This design was run with a modified .lib file in place of the original IHP SG13G2 PDK's. Gate delays, capacitances and power were changed (see the excerpt below), so these are not the results of the original IHP SG13G2. The PDK's .lef, .gds and wire RC files are unchanged.

`config.mk`:
```
export PLATFORM = ihp-sg13g2
export DESIGN_NAME = prog_updown_counter
export DESIGN_NICKNAME = d
export VERILOG_FILES = /design/src/rtl/prog_updown_counter.sv
export SDC_FILE = /design/constraint.sdc
export NUM_CORES = 1
export LEC_CHECK = 0
export BUFFER_PORTS_ARGS = -buffer_cell sg13g2_buf_2
export CAP_MARGIN = 20
export CORE_MARGIN = 25
export CORE_UTILIZATION = 38
export CTS_CLUSTER_DIAMETER = 30
export DETAILED_ROUTE_END_ITERATION = 10
export LIB_FILES = /design/modified/sg13g2_stdcell_typ_1p20V_25C.lib
export PLACE_DENSITY = 0.54
export RECOVER_POWER = 50
export REMOVE_ABC_BUFFERS = 1
export SLEW_MARGIN = 25
export SYNTH_ARGS = -nofsm -noshare
export SYNTH_HDL_FRONTEND = slang
export SYNTH_SLANG_ARGS = --single-unit
```
`constraint.sdc`:
```
create_clock -name clk -period 2.2 [get_ports clk]
set_input_delay 0.44 -clock clk [delete_from_list [all_inputs] [get_ports clk]]
set_output_delay 0.44 -clock clk [all_outputs]
set_load 0.02 [all_outputs]
```
`src/rtl/prog_updown_counter.sv`:
```
// Up/down counter with programmable modulo limit, wrap/saturate, load and prescaled enable.
// Drives a terminal-count pulse and a sticky wrap flag. All outputs are registered.
module prog_updown_counter #(
   parameter int WIDTH      = 8,
   parameter int PRESCALE_W = 4
) (
   input  logic                  clk,
   input  logic                  rst_n,
   input  logic                  en,
   input  logic                  up,
   input  logic                  sat_mode,
   input  logic                  load,
   input  logic [WIDTH-1:0]      load_val,
   input  logic [WIDTH-1:0]      limit,
   input  logic [PRESCALE_W-1:0] prescale,
   input  logic                  clr_flag,
   output logic [WIDTH-1:0]      count,
   output logic                  tc,
   output logic                  wrapped
);

   logic [WIDTH-1:0]      count_q, count_d;
   logic [PRESCALE_W-1:0] div_q, div_d;
   logic                  tc_q, tc_d;
   logic                  wrapped_q, wrapped_d;
   logic                  tick;
   logic                  boundary;

   always_comb begin
      tick      = en && (div_q == prescale);
      div_d     = div_q;
      count_d   = count_q;
      boundary  = 1'b0;
      if (load) begin
         count_d = (load_val > limit) ? limit : load_val;
         div_d   = '0;
      end else begin
         if (en) begin
            div_d = tick ? '0 : div_q + PRESCALE_W'(1);
         end
         if (tick) begin
            if (up) begin
               if (count_q >= limit) begin
                  boundary = 1'b1;
                  count_d  = sat_mode ? limit : '0;
               end else begin
                  count_d = count_q + WIDTH'(1);
               end
            end else if (count_q > limit) begin
               // Out-of-range count after a limit change snaps back without an event.
               count_d = limit;
            end else if (count_q == '0) begin
               boundary = 1'b1;
               count_d  = sat_mode ? '0 : limit;
            end else begin
               count_d = count_q - WIDTH'(1);
            end
         end
      end
      tc_d = boundary;
      if (boundary && !sat_mode) begin
         wrapped_d = 1'b1;
      end else if (clr_flag) begin
         wrapped_d = 1'b0;
      end else begin
         wrapped_d = wrapped_q;
      end
   end

   always_ff @(posedge clk or negedge rst_n) begin
      if (!rst_n) begin
         count_q   <= '0;
         div_q     <= '0;
         tc_q      <= 1'b0;
         wrapped_q <= 1'b0;
      end else begin
         count_q   <= count_d;
         div_q     <= div_d;
         tc_q      <= tc_d;
         wrapped_q <= wrapped_d;
      end
   end

   assign count   = count_q;
   assign tc      = tc_q;
   assign wrapped = wrapped_q;

endmodule
```
`ihp-sg13g2_excerpts/config.mk`:
```
# From ihp-sg13g2/config.mk (excerpt)
# The design's config.mk overrides what is set with ?=.
export DONT_USE_CELLS += \
sg13g2_lgcp_1 \
sg13g2_sighold \
sg13g2_slgcp_1 \
sg13g2_dfrbp_2
export MIN_ROUTING_LAYER    ?= Metal2
export MAX_ROUTING_LAYER    ?= Metal5
```
`ihp-sg13g2_excerpts/tech.lef`:
```
# From ihp-sg13g2/lef/sg13g2_tech.lef (excerpt)
LAYER Metal1
  TYPE ROUTING ;
  DIRECTION HORIZONTAL ;
  PITCH 0.42 ;
  WIDTH 0.16 ;
END Metal1
LAYER Metal2
  TYPE ROUTING ;
  DIRECTION VERTICAL ;
  PITCH 0.48 ;
  WIDTH 0.20 ;
END Metal2
LAYER Metal3
  TYPE ROUTING ;
  DIRECTION HORIZONTAL ;
  PITCH 0.42 ;
  WIDTH 0.20 ;
END Metal3
LAYER Metal4
  TYPE ROUTING ;
  DIRECTION VERTICAL ;
  PITCH 0.48 ;
  WIDTH 0.20 ;
END Metal4
LAYER Metal5
  TYPE ROUTING ;
  DIRECTION HORIZONTAL ;
  PITCH 0.42 ;
  WIDTH 0.20 ;
END Metal5
# From ihp-sg13g2/lef/sg13g2_stdcell.lef (excerpt)
SITE CoreSite
  CLASS CORE ;
  SIZE 0.48 BY 3.78 ;
END CoreSite
```
`ihp-sg13g2_excerpts/setRC.tcl`:
```
# From ihp-sg13g2/setRC.tcl (excerpt)
# kohm/um and pF/um, for estimates until the routed wires are extracted.
set_layer_rc -layer Metal2 -resistance 2.53519E-03 -capacitance 1.69121E-04
set_layer_rc -layer Metal3 -resistance 1.54329E-03 -capacitance 1.82832E-04
set_layer_rc -layer Metal4 -resistance 6.31424E-04 -capacitance 1.66454E-04
set_layer_rc -layer Metal5 -resistance 6.84051E-04 -capacitance 8.57431E-05
set_wire_rc -signal -resistance 2.07259E-03 -capacitance 1.73072E-04
set_wire_rc -clock -resistance 2.48603E-03 -capacitance 1.44812E-04
```
`ihp-sg13g2_excerpts/modified/cells.lib`:
```
/* modified .lib: these are not the original PDK's values */
/* Excerpt of the modified library that the flow read. Cells: for some kinds of gate, the type with
   the most total area after synthesis (run 1). Some cells of the worst setup path after layout (run
   1) are included. Some of that path's arcs have their delay table, with only the index points near
   the path's slews and loads. Of an arc's conditions, only those that set its delay on the path are
   kept. Further tables are examples, with their first few index points only. Other cells,
   attributes and tables are omitted. */
/* /design/modified/sg13g2_stdcell_typ_1p20V_25C.lib (modified) */
library (sg13g2_stdcell_typ_1p20V_25C) {
  delay_model : table_lookup;
  capacitive_load_unit (1,pf);
  leakage_power_unit : "1pW";
  time_unit : "1ns";
  voltage_unit : "1V";
  input_threshold_pct_fall : 50;
  input_threshold_pct_rise : 50;
  nom_voltage : 1.2;
  output_threshold_pct_fall : 50;
  output_threshold_pct_rise : 50;
  slew_lower_threshold_pct_fall : 20;
  slew_lower_threshold_pct_rise : 20;
  slew_upper_threshold_pct_fall : 80;
  slew_upper_threshold_pct_rise : 80;
  power_lut_template (POWER_7x7ds1) {
    variable_1 : input_transition_time;
    variable_2 : total_output_net_capacitance;
  }
  lu_table_template (TIMING_DELAY_7x7ds1) {
    variable_1 : input_net_transition;
    variable_2 : total_output_net_capacitance;
  }
  power_lut_template (passive_POWER_7x1ds1) {
    variable_1 : input_transition_time;
  }
  cell (sg13g2_a221oi_1) {
    area : 14.5152;
    cell_leakage_power : 145.228;
    pin (Y) {
      direction : "output";
      function : "!((A1*A2)+(B1*B2)+C1)";
      timing () {
        related_pin : "B1";
        timing_sense : negative_unate;
        timing_type : combinational;
        when : "(A1 * !A2 * B2 * !C1)";
        cell_rise (TIMING_DELAY_7x7ds1) {
          index_1 ("0.0186, 0.0966");
          index_2 ("0.001, 0.0234, 0.039");
          values ( \
            "0.069668, 0.216249, 0.316665", \
            "0.0891366, 0.237944, 0.338794" \
          );
        }
      }
    }
    pin (A1) {
      direction : "input";
      capacitance : 0.00409384;
    }
    pin (A2) {
      direction : "input";
      capacitance : 0.00414341;
    }
    pin (B1) {
      direction : "input";
      capacitance : 0.00403585;
    }
    pin (B2) {
      direction : "input";
      capacitance : 0.00416841;
    }
    pin (C1) {
      direction : "input";
      capacitance : 0.00394114;
    }
  }
  cell (sg13g2_and4_1) {
    area : 14.5152;
    cell_leakage_power : 189.886;
    pin (X) {
      direction : "output";
      function : "(A*B*C*D)";
      timing () {
        related_pin : "A";
        timing_sense : positive_unate;
        timing_type : combinational;
        cell_rise (TIMING_DELAY_7x7ds1) {
          index_1 ("0.0186, 0.0966");
          index_2 ("0.001, 0.0234");
          values ( \
            "0.122886, 0.212382", \
            "0.155369, 0.245606" \
          );
        }
      }
    }
    pin (A) {
      direction : "input";
      capacitance : 0.00239347;
    }
    pin (B) {
      direction : "input";
      capacitance : 0.00252075;
    }
    pin (C) {
      direction : "input";
      capacitance : 0.0025161;
    }
    pin (D) {
      direction : "input";
      capacitance : 0.00252414;
    }
  }
  cell (sg13g2_buf_8) {
    area : 23.5872;
    cell_leakage_power : 623.421;
    pin (X) {
      direction : "output";
      function : "A";
      timing () {
        related_pin : "A";
        timing_sense : positive_unate;
        timing_type : combinational;
        cell_rise (TIMING_DELAY_7x7ds1) {
          index_1 ("0.0186, 0.0966");
          index_2 ("0.001, 0.1872");
          values ( \
            "0.0709554, 0.163463", \
            "0.118972, 0.212973" \
          );
        }
      }
    }
    pin (A) {
      direction : "input";
      capacitance : 0.0118208;
    }
  }
  cell (sg13g2_dfrbpq_1) {
    area : 48.9888;
    cell_leakage_power : 398.202;
    pin (Q) {
      direction : "output";
      function : "IQ";
      timing () {
        related_pin : "CLK";
        timing_sense : non_unate;
        timing_type : rising_edge;
        cell_fall (TIMING_DELAY_7x7ds1) {
          index_1 ("0.0186, 0.0966");
          index_2 ("0.001, 0.0234, 0.039, 0.0648");
          values ( \
            "0.183599, 0.24885, 0.29004, 0.358022", \
            "0.228354, 0.293755, 0.335108, 0.403054" \
          );
        }
      }
    }
    pin (CLK) {
      direction : "input";
      capacitance : 0.00293586;
      internal_power () {
        rise_power (passive_POWER_7x1ds1) {
          index_1 ("0.0186, 0.0966");
          values ( \
            "0.00640714, 0.00618309" \
          );
        }
      }
    }
    pin (D) {
      direction : "input";
      capacitance : 0.0015048;
    }
    pin (RESET_B) {
      direction : "input";
      capacitance : 0.00539186;
    }
    ff (IQ,IQN) {
      clear : "RESET_B'";
      clocked_on : "CLK";
      next_state : "D";
    }
  }
  cell (sg13g2_inv_1) {
    area : 5.4432;
    cell_leakage_power : 66.7834;
    pin (Y) {
      direction : "output";
      function : "!(A)";
      timing () {
        related_pin : "A";
        timing_sense : negative_unate;
        timing_type : combinational;
        cell_rise (TIMING_DELAY_7x7ds1) {
          index_1 ("0.0186, 0.0966");
          index_2 ("0.001, 0.0234, 0.039");
          values ( \
            "0.013984, 0.0577299, 0.0871332", \
            "0.0270867, 0.0866177, 0.117193" \
          );
        }
      }
    }
    pin (A) {
      direction : "input";
      capacitance : 0.0026954;
    }
  }
  cell (sg13g2_mux2_1) {
    area : 18.144;
    cell_leakage_power : 169.974;
    pin (X) {
      direction : "output";
      function : "(!S*A0)+(S*A1)";
      timing () {
        related_pin : "S";
        timing_sense : positive_unate;
        timing_type : combinational;
        when : "(!A0 * A1)";
        cell_fall (TIMING_DELAY_7x7ds1) {
          index_1 ("0.174, 0.3294, 0.6408");
          index_2 ("0.001, 0.0234");
          values ( \
            "0.20086, 0.285166", \
            "0.243026, 0.331559", \
            "0.302866, 0.399561" \
          );
        }
      }
      internal_power () {
        related_pin : "S";
        rise_power (POWER_7x7ds1) {
          index_1 ("0.0186, 0.0966");
          index_2 ("0.001, 0.0234, 0.039");
          values ( \
            "0.00535529, 0.00557985, 0.00559607", \
            "0.0053014, 0.00551457, 0.00554903" \
          );
        }
      }
    }
    pin (A0) {
      direction : "input";
      capacitance : 0.00280836;
    }
    pin (A1) {
      direction : "input";
      capacitance : 0.00291346;
    }
    pin (S) {
      direction : "input";
      capacitance : 0.00510081;
    }
  }
  cell (sg13g2_nand2_1) {
    area : 7.2576;
    cell_leakage_power : 99.1196;
    pin (Y) {
      direction : "output";
      function : "!(A*B)";
    }
    pin (A) {
      direction : "input";
      capacitance : 0.00274163;
    }
    pin (B) {
      direction : "input";
      capacitance : 0.00282921;
    }
  }
  cell (sg13g2_nand2_2) {
    area : 10.8864;
    pin (Y) {
      direction : "output";
      function : "!(A*B)";
      timing () {
        related_pin : "A";
        timing_sense : negative_unate;
        timing_type : combinational;
        cell_fall (TIMING_DELAY_7x7ds1) {
          index_1 ("0.174, 0.3294, 0.6408");
          index_2 ("0.0468, 0.078");
          values ( \
            "0.257304, 0.346598", \
            "0.328021, 0.432406", \
            "0.433414, 0.565921" \
          );
        }
      }
    }
    pin (A) {
      direction : "input";
      capacitance : 0.00531204;
    }
    pin (B) {
      direction : "input";
      capacitance : 0.00542747;
    }
  }
  cell (sg13g2_nor2_1) {
    area : 7.2576;
    cell_leakage_power : 74.6312;
    pin (Y) {
      direction : "output";
      function : "!(A+B)";
      timing () {
        related_pin : "A";
        timing_sense : negative_unate;
        timing_type : combinational;
        cell_rise (TIMING_DELAY_7x7ds1) {
          index_1 ("0.0186, 0.0966, 0.174");
          index_2 ("0.001, 0.0234");
          values ( \
            "0.030622, 0.126229", \
            "0.0478957, 0.148949", \
            "0.0572816, 0.168773" \
          );
        }
      }
    }
    pin (A) {
      direction : "input";
      capacitance : 0.00316231;
    }
    pin (B) {
      direction : "input";
      capacitance : 0.00303582;
    }
  }
  cell (sg13g2_o21ai_1) {
    area : 9.072;
    cell_leakage_power : 108.91;
    pin (Y) {
      direction : "output";
      function : "!((A1+A2)*B1)";
      timing () {
        related_pin : "A1";
        timing_sense : negative_unate;
        timing_type : combinational;
        cell_fall (TIMING_DELAY_7x7ds1) {
          index_1 ("0.0966, 0.174, 0.3294");
          index_2 ("0.001, 0.0234");
          values ( \
            "0.0893189, 0.215397", \
            "0.109661, 0.251684", \
            "0.135993, 0.31055" \
          );
        }
      }
    }
    pin (A1) {
      direction : "input";
      capacitance : 0.00374242;
    }
    pin (A2) {
      direction : "input";
      capacitance : 0.00370807;
    }
    pin (B1) {
      direction : "input";
      capacitance : 0.00356269;
    }
  }
  cell (sg13g2_or2_1) {
    area : 9.072;
    cell_leakage_power : 90.767;
    pin (X) {
      direction : "output";
      function : "(A+B)";
      timing () {
        related_pin : "A";
        timing_sense : positive_unate;
        timing_type : combinational;
        cell_rise (TIMING_DELAY_7x7ds1) {
          index_1 ("0.0186, 0.0966, 0.174");
          index_2 ("0.001, 0.0234, 0.039");
          values ( \
            "0.0631307, 0.137022, 0.185667", \
            "0.104754, 0.179231, 0.227936", \
            "0.131597, 0.207048, 0.255706" \
          );
        }
      }
    }
    pin (A) {
      direction : "input";
      capacitance : 0.00350563;
    }
    pin (B) {
      direction : "input";
      capacitance : 0.00326191;
    }
  }
  cell (sg13g2_xnor2_1) {
    area : 14.5152;
    cell_leakage_power : 118.808;
    pin (Y) {
      direction : "output";
      function : "!(A^B)";
      timing () {
        related_pin : "A";
        timing_sense : non_unate;
        timing_type : combinational;
        cell_rise (TIMING_DELAY_7x7ds1) {
          index_1 ("0.0186, 0.0966");
          index_2 ("0.001, 0.0234, 0.039");
          values ( \
            "0.0467806, 0.160317, 0.237658", \
            "0.0704665, 0.187981, 0.265636" \
          );
        }
      }
      internal_power () {
        related_pin : "B";
        rise_power (POWER_7x7ds1) {
          index_1 ("0.0186, 0.0966");
          index_2 ("0.001, 0.0234, 0.039");
          values ( \
            "0.00493189, 0.00491139, 0.0047995", \
            "0.00472283, 0.00482057, 0.00479682" \
          );
        }
      }
    }
    pin (A) {
      direction : "input";
      capacitance : 0.00747698;
    }
    pin (B) {
      direction : "input";
      capacitance : 0.00676745;
    }
  }
}
```
The following results are with the modified .lib, not the original.
Use of the excerpt's cells after synthesis (run 1)
{"cell_type": "dfrbpq_1", "count": 14, "total_area_um2": 685.8}
{"cell_type": "mux2_1", "count": 14, "total_area_um2": 254.0}
{"cell_type": "xnor2_1", "count": 17, "total_area_um2": 246.8}
{"cell_type": "o21ai_1", "count": 23, "total_area_um2": 208.7}
{"cell_type": "a221oi_1", "count": 11, "total_area_um2": 159.7}
{"cell_type": "nand2_1", "count": 19, "total_area_um2": 137.9}
{"cell_type": "nor2_1", "count": 18, "total_area_um2": 130.6}
{"cell_type": "inv_1", "count": 14, "total_area_um2": 76.2}
{"cell_type": "buf_8", "count": 2, "total_area_um2": 47.2}
{"cell_type": "and4_1", "count": 3, "total_area_um2": 43.5}
{"cell_type": "or2_1", "count": 2, "total_area_um2": 18.1}
{"cell_type": "nand2_2", "count": 1, "total_area_um2": 10.9}
{"cell_type": "other types (16)", "count": 102, "total_area_um2": 1062.9}
{"cell_type": "total", "count": 240, "total_area_um2": 3082.4}

Worst setup path after layout (run 1), arc by arc
With extracted wires. A load is pins plus wire; the timer also models wire resistance, so a delay can differ from the table's value at that load.
{"block": "layout_launch", "path_kind": "reg-to-reg", "launch_clk_at_ns": 0.2316}
{"cell_type": "dfrbpq_1", "arc": "CLK -> Q", "edges": "rise -> fall", "wire_delay_in_ns": 0.0000, "input_transition_ns": 0.0588, "fanout": 4, "load_cap_pF": 0.0246, "arc_delay_ns": 0.2749}
{"cell_type": "nand2b_1", "arc": "A_N -> Y", "edges": "fall -> fall", "wire_delay_in_ns": 0.0006, "input_transition_ns": 0.0970, "fanout": 2, "load_cap_pF": 0.0100, "arc_delay_ns": 0.1671}
{"cell_type": "a221oi_1", "arc": "B1 -> Y", "edges": "fall -> rise", "wire_delay_in_ns": 0.0001, "input_transition_ns": 0.0914, "fanout": 2, "load_cap_pF": 0.0090, "arc_delay_ns": 0.1412}
{"cell_type": "o21ai_1", "arc": "A1 -> Y", "edges": "rise -> fall", "wire_delay_in_ns": 0.0000, "input_transition_ns": 0.1283, "fanout": 1, "load_cap_pF": 0.0043, "arc_delay_ns": 0.1174}
{"cell_type": "o21ai_1", "arc": "A2 -> Y", "edges": "fall -> rise", "wire_delay_in_ns": 0.0000, "input_transition_ns": 0.0679, "fanout": 5, "load_cap_pF": 0.0242, "arc_delay_ns": 0.2985}
{"cell_type": "nand2_2", "arc": "A -> Y", "edges": "rise -> fall", "wire_delay_in_ns": 0.0001, "input_transition_ns": 0.3296, "fanout": 8, "load_cap_pF": 0.0556, "arc_delay_ns": 0.3571}
{"cell_type": "mux2_1", "arc": "S -> X", "edges": "fall -> fall", "wire_delay_in_ns": 0.0008, "input_transition_ns": 0.2793, "fanout": 1, "load_cap_pF": 0.0038, "arc_delay_ns": 0.2405}
{"cell_type": "o21ai_1", "arc": "A2 -> Y", "edges": "fall -> rise", "wire_delay_in_ns": 0.0000, "input_transition_ns": 0.0467, "fanout": 1, "load_cap_pF": 0.0036, "arc_delay_ns": 0.1066}
{"cell_type": "nand3_1", "arc": "C -> Y", "edges": "rise -> fall", "wire_delay_in_ns": 0.0000, "input_transition_ns": 0.0924, "fanout": 1, "load_cap_pF": 0.0025, "arc_delay_ns": 0.1139}
{"block": "layout_capture", "t_arrival_ns": 2.0506, "required_time_ns": 2.2924, "setup_slack_ns": 0.2418}

The following results are with the modified .lib, not the original.
==> out/results.txt, run 1 <==
Worst EP arrival = 2.05 ns
Worst-margin pin slew = 0.476 ns
Grt ovf = 0
Htree depth = 1
CTS Root Cell = buf_4
Detailed placer's ending HPWL = 6300 um
WHS = 0.357 ns
Post-CTS Setup Bufs = 0
Wl on Metal2 = 3840 um
Largest family of logic cells by synthesized area = simple AND/OR/NAND/NOR gates
Row cnt = 23
Metal3 Routed Length = 3630 um
Max rail drop VDD = 0.00146 V
GR Util Metal4 = 0%
CTS resizes = 0
Largest net degree at the start of global routing = 9
GRT Overall Usage = 5.40%
Synthesized instance count = 240
Layout Nets = 319
Avg Synthesized Cell Area = 12.8 um2
DIE AREA = 19600 um2
Worst setup SP type = flip-flop
GRT busiest layer = Metal2
DP Area = 3440 um2
Critical Path RT = 2.29 ns
Worst R2R Path Depth = 8
Skew-Pair Late Insertion Delay = 0.24 ns
Max Slew Vio Count = 0
Final Hold Fails = 0
CP dominant cell by count = o21ai_1
ANT cells = 0
Clk slew on worst S/H paths = 0.06 ns
Post-synthesis sequential area ratio = 22.3%
Complex-gate fraction of the synthesized area = 23.3%
First drt pass iteration count = 4
Post-Route WL = 7570 um
Top Family by Delay on Critical Path = compound AO/OA/AOI/OAI gates
Antenna violations before repair = 0
CTS tree = built
Core area = 7760 um2
Clock Skew = 0.00547 ns
Yosys warnings = 1
Synth cell types = 28
TritonCTS Buffers = 3
Die extent in y = 140 um
WHS Path Cells = 2
Max-fanout violation count = 0
Via count = 1831
Hold WC Path Type = flip-flop to flip-flop
Fraction of the cycle the final worst path needs = 89.0%
RSZ-0062 raised after global routing = no
Setup violations, final = 0
CTS Sinks = 14
Worst r2r src = count[5]$_DFFE_PN0P_
Synth Register Bits = 14
Max Fclk = 511 MHz
Relative max-transition margin = 81.0%
Syn Std Cell Area = 3080 um2
Metal4 wire len = 98 um
Die W = 140 um
Outcome = finished, final reports clean
Mux share of post-synthesis cell area = 8.24%
Clk buf depth = 2
Antenna Nets Post-Route = 0
Setup Crit Path Kind = flip-flop to flip-flop
Top post-synthesis cells by area = dfrbpq_1, mux2_1, xnor2_1
Area Growth Syn to Fin = 12.9%
Util after Layout = 44.9%
Tap cells = 0
# hold bufs at CTS = 0
Minimum clock period = 1.96 ns
Fillers = 512
Number of max-cap violations = 0
Pwr dens = 180 nW/um2
R2R setup slack = 0.24 ns
Worst Setup SP = count[5]$_DFFE_PN0P_
DR iter-0 viols = 132
Worst R2R End = count[0]$_DFFE_PN0P_
Final GP Congestion = 0.505
Critical path endpoint = count[0]$_DFFE_PN0P_
Metal3 Use GR = 8.94%
Setup_tns = 0 ns
Share of layout cells above drive strength 1 = 13.1%
CP max stage cell = nand2_2
Crit path depth = 8
CP max FO = 8
Post-synthesis xor/xnor area fraction = 13.2%
Area leader, netlist = dfrbpq_1
Worst path max stage delay = 0.36 ns
Area fraction of the dominant cell type after synthesis = 22.3%
Kind of end point of the critical path = flip-flop
Leakage = 280 nW
Vias/cell = 6.31
First-pass GRT wire length = 12000 um
Tot Pwr = 0.625 mW
Vias in the first global route = 1894
Metal2 Use GR = 13.1%
Post-route cell area = 3480 um2
Residual DRC = 0
WP buf/inv = 0
Initial core utilization = 39.7%
# IOs = 37
Routed WL per cell = 26.1 um
Post-synthesis simple-gate area fraction = 25.8%
I/O Buffers = 36
Worst-path cell chain = nand2b_1 -> a221oi_1 -> o21ai_1 -> o21ai_1 -> nand2_2 -> mux2_1 -> o21ai_1 -> nand3_1
## logic make-up after synthesis
group	Yosys count
mux	14
xor+xnor	28
simple gates	90
buf+inv	27
flops	14
compound gates	67
## report_power, final
group	internal, mW	switching [mW]	total, mW
clock network	0.0317	0.0545	0.0864
registers	0.213	0.0236	0.237
logic	0.104	0.198	0.302
## flip-flops by register name, summed over array words and instances (netlist names)
signal   cells
wrapped      1
count        8
div_q        4
tc           1
## placed cells by master, fill, tap and decap left out, types with 6 or more instances in the layout
| master | synthesis | final |
|---|---|---|
| xnor2_1 | 17 | 17 |
| nor2b_1 | 10 | 10 |
| a221oi_1 | 11 | 11 |
| mux2_1 | 14 | 14 |
| nand2b_1 | 11 | 11 |
| a22oi_1 | 8 | 8 |
| a21o_1 | 10 | 10 |
| inv_1 | 14 | 14 |
| nor4_1 | 7 | 7 |
| xor2_1 | 11 | 11 |
| buf_1 | 6 | 26 |
| a21oi_1 | 15 | 15 |
| nand2_1 | 19 | 19 |
| o21ai_1 | 23 | 23 |
| dfrbpq_1 | 14 | 14 |
| buf_2 | 3 | 33 |
| nand3_1 | 6 | 6 |
| nor2_1 | 18 | 18 |
## routing by layer
| layer | up-vias | share of wire (%) |
|---|---|---|
| Metal5 | - | 0 |
| Metal4 | 0 | 1.3 |
| Metal1 | 966 | - |
| Metal2 | 846 | 51 |
| Metal3 | 19 | 48 |
## layout make-up
type	instances	area, um2	area share [%]
flip-flops and latches	14	686	19.7
multi-input cells	199	2170	62.4
clock buffers	3	43.5	1.25
inverters	14	76.2	2.19
repair buffers	60	503	14.4
## synth_stat cells, drive strengths merged
| cell | instances |
|---|---|
| nor3 | 4 |
| o21ai | 23 |
| inv | 14 |
| nand2b | 11 |
| nand4 | 3 |
| nand3 | 6 |
| or2 | 2 |
| buf | 13 |
| dfrbpq | 14 |
| a221oi | 11 |
| and2 | 4 |
| nor4 | 7 |
| or4 | 1 |
| nand2 | 20 |
| xnor2 | 17 |
| xor2 | 11 |
| mux2 | 14 |
| nand3b | 1 |
| a21o | 10 |
| nor2 | 18 |
| a21oi | 15 |
| and4 | 3 |
| a22oi | 8 |
| nor2b | 10 |
## through the flow
stage               cells  worst slack, ns
global route          290           0.0738
detailed placement    287           0.0187
CTS                   290            0.267
finish                290            0.242
floorplan             227            0.235
global placement      287           0.0589
## worst min path at each step
stage / to / from / slack (ns)
after floorplan: div_q[2]$_DFFE_PN0P_ / div_q[2]$_DFFE_PN0P_ / 0.33
after global placement: wrapped$_DFFE_PN0P_ / wrapped$_DFFE_PN0P_ / 0.34
after detailed placement: wrapped$_DFFE_PN0P_ / wrapped$_DFFE_PN0P_ / 0.34
after CTS: wrapped$_DFFE_PN0P_ / wrapped$_DFFE_PN0P_ / 0.36
after global routing: wrapped$_DFFE_PN0P_ / clr_flag / 0.37
final: wrapped$_DFFE_PN0P_ / wrapped$_DFFE_PN0P_ / 0.36
## tightest hold or removal path, delay by kind of cell, from the launching register on
family	cells	cell delay [ns]
flops	1	0.22
compound gates	1	0.05
simple gates	1	0.06
Power figures use the tool's default switching activity.
==> run 2: changes to the inputs <==
- CELL_PAD_IN_SITES_DETAIL_PLACEMENT: default -> 0
- CELL_PAD_IN_SITES_GLOBAL_PLACEMENT: default -> 1
- PLACE_DENSITY: 0.54 -> 0.7
The following results are with the modified .lib, not the original.
==> run 2 against run 1 <==
  * Via count up 1.4%
  * Sequential share of layout area fell by 0.44 points
  * Critical path depth increased by 1
  * Sequential power hardly changed
  * Sequential cell count did not move
  * Highest routed layer unchanged
==> out/results.txt, run 2 (synthesized netlist as in run 1, its figures left out) <==
Outcome = finished, final reports clean
Setup_tns = 0 ns
Vias/cell = 6.23
Worst-margin pin slew = 0.357 ns
Clk buf depth = 2
CP max FO = 5
Skew-Pair Late Insertion Delay = 0.24 ns
Tap cells = 0
Number of max-cap violations = 0
Max reg flops = 8
Worst setup SP type = flip-flop
Core area = 7760 um2
Antenna violations before repair = 0
Routed WL per cell = 25.3 um
Most frequent cells in the layout = buf_2, buf_1, o21ai_1
Layout Nets = 327
CP dominant cell by count = o21ai_1
Share of layout cells above drive strength 1 = 14.1%
Most common cell after layout, fill and taps aside = buf_2
Antenna Nets Post-Route = 0
Post-Route WL = 7550 um
Largest net degree at the start of global routing = 9
# IOs = 37
Clock Skew = 0.00349 ns
I/O Buffers = 36
Relative max-transition margin = 85.8%
Fillers = 512
Max Slew Vio Count = 0
Area Growth Syn to Fin = 15.5%
CTS tree = built
Tot Pwr = 0.636 mW
Minimum clock period = 1.94 ns
Residual DRC = 0
CTS Sinks = 14
First drt pass iteration count = 4
Worst EP arrival = 2.02 ns
Final WS setup = 0.265 ns
CP max stage cell = o21ai_1
# hold bufs at CTS = 0
Die extent in y = 140 um
Final GP Congestion = 0.503
Critical Path RT = 2.29 ns
Pint = 0.353 mW
Worst path max stage delay = 0.33 ns
DIE AREA = 19600 um2
Kind of end point of the critical path = flip-flop
Initial core utilization = 39.7%
Clk slew on worst S/H paths = 0.07 ns
DR iter-0 viols = 74
Final Non-Filler Cells = 298
Via count = 1857
Wl on Metal2 = 3920 um
Sw frac = 44.5%
Max-fanout violation count = 0
Metal3 Routed Length = 3600 um
Max rail drop VDD = 0.00175 V
Comb pwr share = 48.1%
Top Family by Delay on Critical Path = compound AO/OA/AOI/OAI gates
Metal4 wire len = 27 um
First-pass GRT wire length = 12000 um
Pre-CTS setup slack = 0.0409 ns
Setup violations, final = 0
WHS = 0.360 ns
GRT Overall Usage = 5.28%
Net Sw Power = 0.283 mW
CTS resizes = 0
TritonCTS Buffers = 3
Vias in the first global route = 1944
WP buf/inv = 1
Post-CTS Setup Bufs = 0
Clk pwr share = 14.4%
ANT cells = 0
Fraction of the cycle the final worst path needs = 88.0%
Pwr dens = 179 nW/um2
RSZ-0062 raised after global routing = no
Worst-path cell chain = nand2b_1 -> a221oi_1 -> o21ai_1 -> o21ai_1 -> nand2_2 -> buf_1 -> mux2_1 -> a21o_1 -> o21ai_1
Seq pwr share = 37.5%
Htree depth = 1
Grt ovf = 0
Final Hold Fails = 0
Setup Crit Path Kind = flip-flop to flip-flop
Max Fclk = 517 MHz
Placed insts = 295
Die W = 140 um
CTS Root Cell = buf_4
Hold WC Path Type = flip-flop to flip-flop
Row cnt = 23
Leakage = 275 nW
Detailed placer's ending HPWL = 6270 um
-- run 2: stage by stage --
step                      cell area, um2  util, %
after CTS                           3570     46.0
after detailed placement            3520     45.4
after global placement              3520     45.4
after global routing                3560     45.9
after floorplan                     2940        -
final                               3560     45.9
-- run 2: per-layer routing --
layer	share of wire, %	global-route usage, %	up-vias
Metal1	-	-	978
Metal2	52	12.6	871
Metal3	48	8.94	8
Metal4	0.36	0	0
Metal5	0	0	-
-- run 2: final cells by class --
type / count / area [um2] / area share [%]
Multi-Input combinational cell: 199 / 2170 / 61.0
Sequential cell: 14 / 686 / 19.3
Timing Repair Buffer: 68 / 582 / 16.4
Inverter: 14 / 76.2 / 2.14
Clock buffer: 3 / 43.5 / 1.22
-- run 2: power groups by stage --
stage	clock network [mW]	registers (mW)	logic [mW]
2_1_floorplan	0	0.261	0.165
3_3_place_gp	0	0.241	0.306
3_5_place_dp	0	0.242	0.303
4_1_cts	0.0928	0.238	0.304
5_1_grt	0.101	0.242	0.342
6_report	0.0916	0.239	0.306
-- run 2: final timing paths --
| kind | cells past startpoint | start | slack, ns | endpoint |
|---|---|---|---|---|
| setup / recovery | 9 | count[5]$_DFFE_PN0P_ | 0.26 | count[3]$_DFFE_PN0P_ |
| hold / removal | 2 | wrapped$_DFFE_PN0P_ | 0.36 | wrapped$_DFFE_PN0P_ |
| setup reg to reg | 9 | count[5]$_DFFE_PN0P_ | 0.26 | count[3]$_DFFE_PN0P_ |
| hold reg to reg | 2 | wrapped$_DFFE_PN0P_ | 0.36 | wrapped$_DFFE_PN0P_ |
| max in group asynchronous | 2 | rst_n | 1.12 | count[4]$_DFFE_PN0P_ |
| min in group asynchronous | 1 | rst_n | 0.66 | div_q[2]$_DFFE_PN0P_ |
-- run 2: worst register-to-register path: cells and delay by family, from the launching register on --
kind            cells  stage delay (ns)
compound gates      5             0.78
buf+inv             1             0.20
simple gates        2             0.33
flops               1             0.29
mux                 1             0.19
==> run 3: changes to the inputs <==
- CTS_BUF_LIST: default -> sg13g2_buf_8
The following results are with the modified .lib, not the original.
==> run 3 against run 2 <==
  * Hold slack lost 0.0094 ns
  * Core utilization up 0.33 points
  * Count of clock-buffer cells in the layout stayed put
  * Global-route usage hardly changed
  * Fmax shrank 3.1%
  * Sequential cell count unchanged
  * Final area is 0.71% higher
  * Critical endpoint is now count[2]$_DFFE_PN0P_
  * Largest cell class unchanged
==> out/results.txt, run 3 (synthesized netlist as in run 1, its figures left out) <==
DR iter-0 viols = 84
GRT Overall Usage = 5.29%
Setup_tns = 0 ns
Outcome = finished, final reports clean
Worst EP arrival = 2.02 ns
Routed WL per cell = 25.3 um
Placed insts = 295
CP dominant cell by count = o21ai_1
CP max FO = 6
Fraction of the cycle the final worst path needs = 90.8%
Final Hold Fails = 0
Hold WC Path Type = flip-flop to flip-flop
Vias in the first global route = 1942
Clk slew on worst S/H paths = 0.04 ns
ANT cells = 0
Residual DRC = 0
Layout Nets = 327
Clock Skew = 0.000811 ns
# IOs = 37
Max rail drop VDD = 0.00175 V
Final Non-Filler Cells = 298
First drt pass iteration count = 4
Die extent in y = 140 um
Worst-margin pin slew = 0.357 ns
Fillers = 509
Max reg flops = 8
# hold bufs at CTS = 0
Row cnt = 23
I/O Buffers = 36
Clk buf depth = 2
Worst-path cell chain = buf_2 -> nand2b_1 -> a221oi_1 -> o21ai_1 -> o21ai_1 -> nand2_2 -> buf_1 -> mux2_1 -> a21o_1 -> o21ai_1
Share of layout cells above drive strength 1 = 13.8%
Vias/cell = 6.23
Grt ovf = 0
Kind of end point of the critical path = flip-flop
Setup violations, final = 0
Relative max-transition margin = 85.8%
Antenna violations before repair = 0
CTS tree = built
Final GP Congestion = 0.503
Number of max-cap violations = 0
Via count = 1858
Max-fanout violation count = 0
RSZ-0062 raised after global routing = no
Max Slew Vio Count = 0
CTS Sinks = 14
Htree depth = 1
Largest net degree at the start of global routing = 9
Post-CTS Setup Bufs = 0
CP max stage cell = o21ai_1
Most frequent cells in the layout = buf_2, buf_1, o21ai_1
Worst path max stage delay = 0.33 ns
CTS Root Cell = buf_8
Worst setup SP type = primary input
Most common cell after layout, fill and taps aside = buf_2
Antenna Nets Post-Route = 0
Critical Path RT = 2.22 ns
First-pass GRT wire length = 12000 um
Pwr dens = 189 nW/um2
TritonCTS Buffers = 3
Tap cells = 0
DIE AREA = 19600 um2
CTS resizes = 0
Skew-Pair Late Insertion Delay = 0.17 ns
Setup Crit Path Kind = primary input to flip-flop
Minimum clock period = 2.00 ns
Detailed placer's ending HPWL = 6270 um
Die W = 140 um
Leakage = 274 nW
Post-Route WL = 7550 um
Tot Pwr = 0.676 mW
Max Fclk = 501 MHz
Core area = 7760 um2
Area Growth Syn to Fin = 16.4%
Initial core utilization = 39.7%
[run 3: changes by cell type in the layout (fill, tap and decap cells not counted)]
| cell | delta |
|---|---|
| buf_2 | -1 |
| buf_8 | +3 |
| buf_4 | -3 |
| buf_1 | +1 |
[run 3: worst max-delay path, delay by kind of cell]
kind	cells	cell delay (ns)
buffers and inverters	2	0.32
AOI/OAI and AO/OA	5	0.78
muxes	1	0.19
and+or+nand+nor	2	0.29
[run 3: final timing paths]
path                                      start                    to  slack [ns]  cells past startpoint
hold reg to reg             wrapped$_DFFE_PN0P_   wrapped$_DFFE_PN0P_        0.35                      2
min in group asynchronous                 rst_n  div_q[2]$_DFFE_PN0P_        0.73                      1
setup reg to reg           count[5]$_DFFE_PN0P_  count[2]$_DFFE_PN0P_        0.28                      9
max in group asynchronous                 rst_n  count[0]$_DFFE_PN0P_        1.06                      2
hold / removal              wrapped$_DFFE_PN0P_   wrapped$_DFFE_PN0P_        0.35                      2
setup / recovery                       limit[5]  count[2]$_DFFE_PN0P_        0.20                     10
[run 3: final cells by class]
class	instances	area (um2)	area share, %
clock buffer	3	70.8	1.97
sequential	14	686	19.1
timing repair buffer	68	581	16.2
multi-input combinational	199	2170	60.6
inverter	14	76.2	2.12
[run 3: per-layer routing]
layer	routed length, um	GRT usage, %	vias to the layer above
Metal1	-	-	978
Metal2	3920	12.6	872
Metal3	3600	8.99	8
Metal4	29	0	0
Metal5	0	0	-
[run 3: report_power, final]
group          switching (mW)  internal, mW
Clock                  0.0677        0.0635
Sequential             0.0256         0.214
Combinational           0.197         0.108
Total                   0.290         0.386
[run 3: metrics by stage]
| step | utilization (%) | hold slack [ns] | setup WS [ns] | area, um2 |
|---|---|---|---|---|
| after floorplan | - | 0.330 | 0.235 | 2940 |
| after global placement | 45.4 | 0.341 | 0.126 | 3520 |
| after detailed placement | 45.4 | 0.341 | 0.0409 | 3520 |
| after CTS | 46.3 | 0.356 | 0.235 | 3590 |
| after global routing | 46.2 | 0.360 | 0.0474 | 3590 |
| final | 46.2 | 0.350 | 0.203 | 3590 |
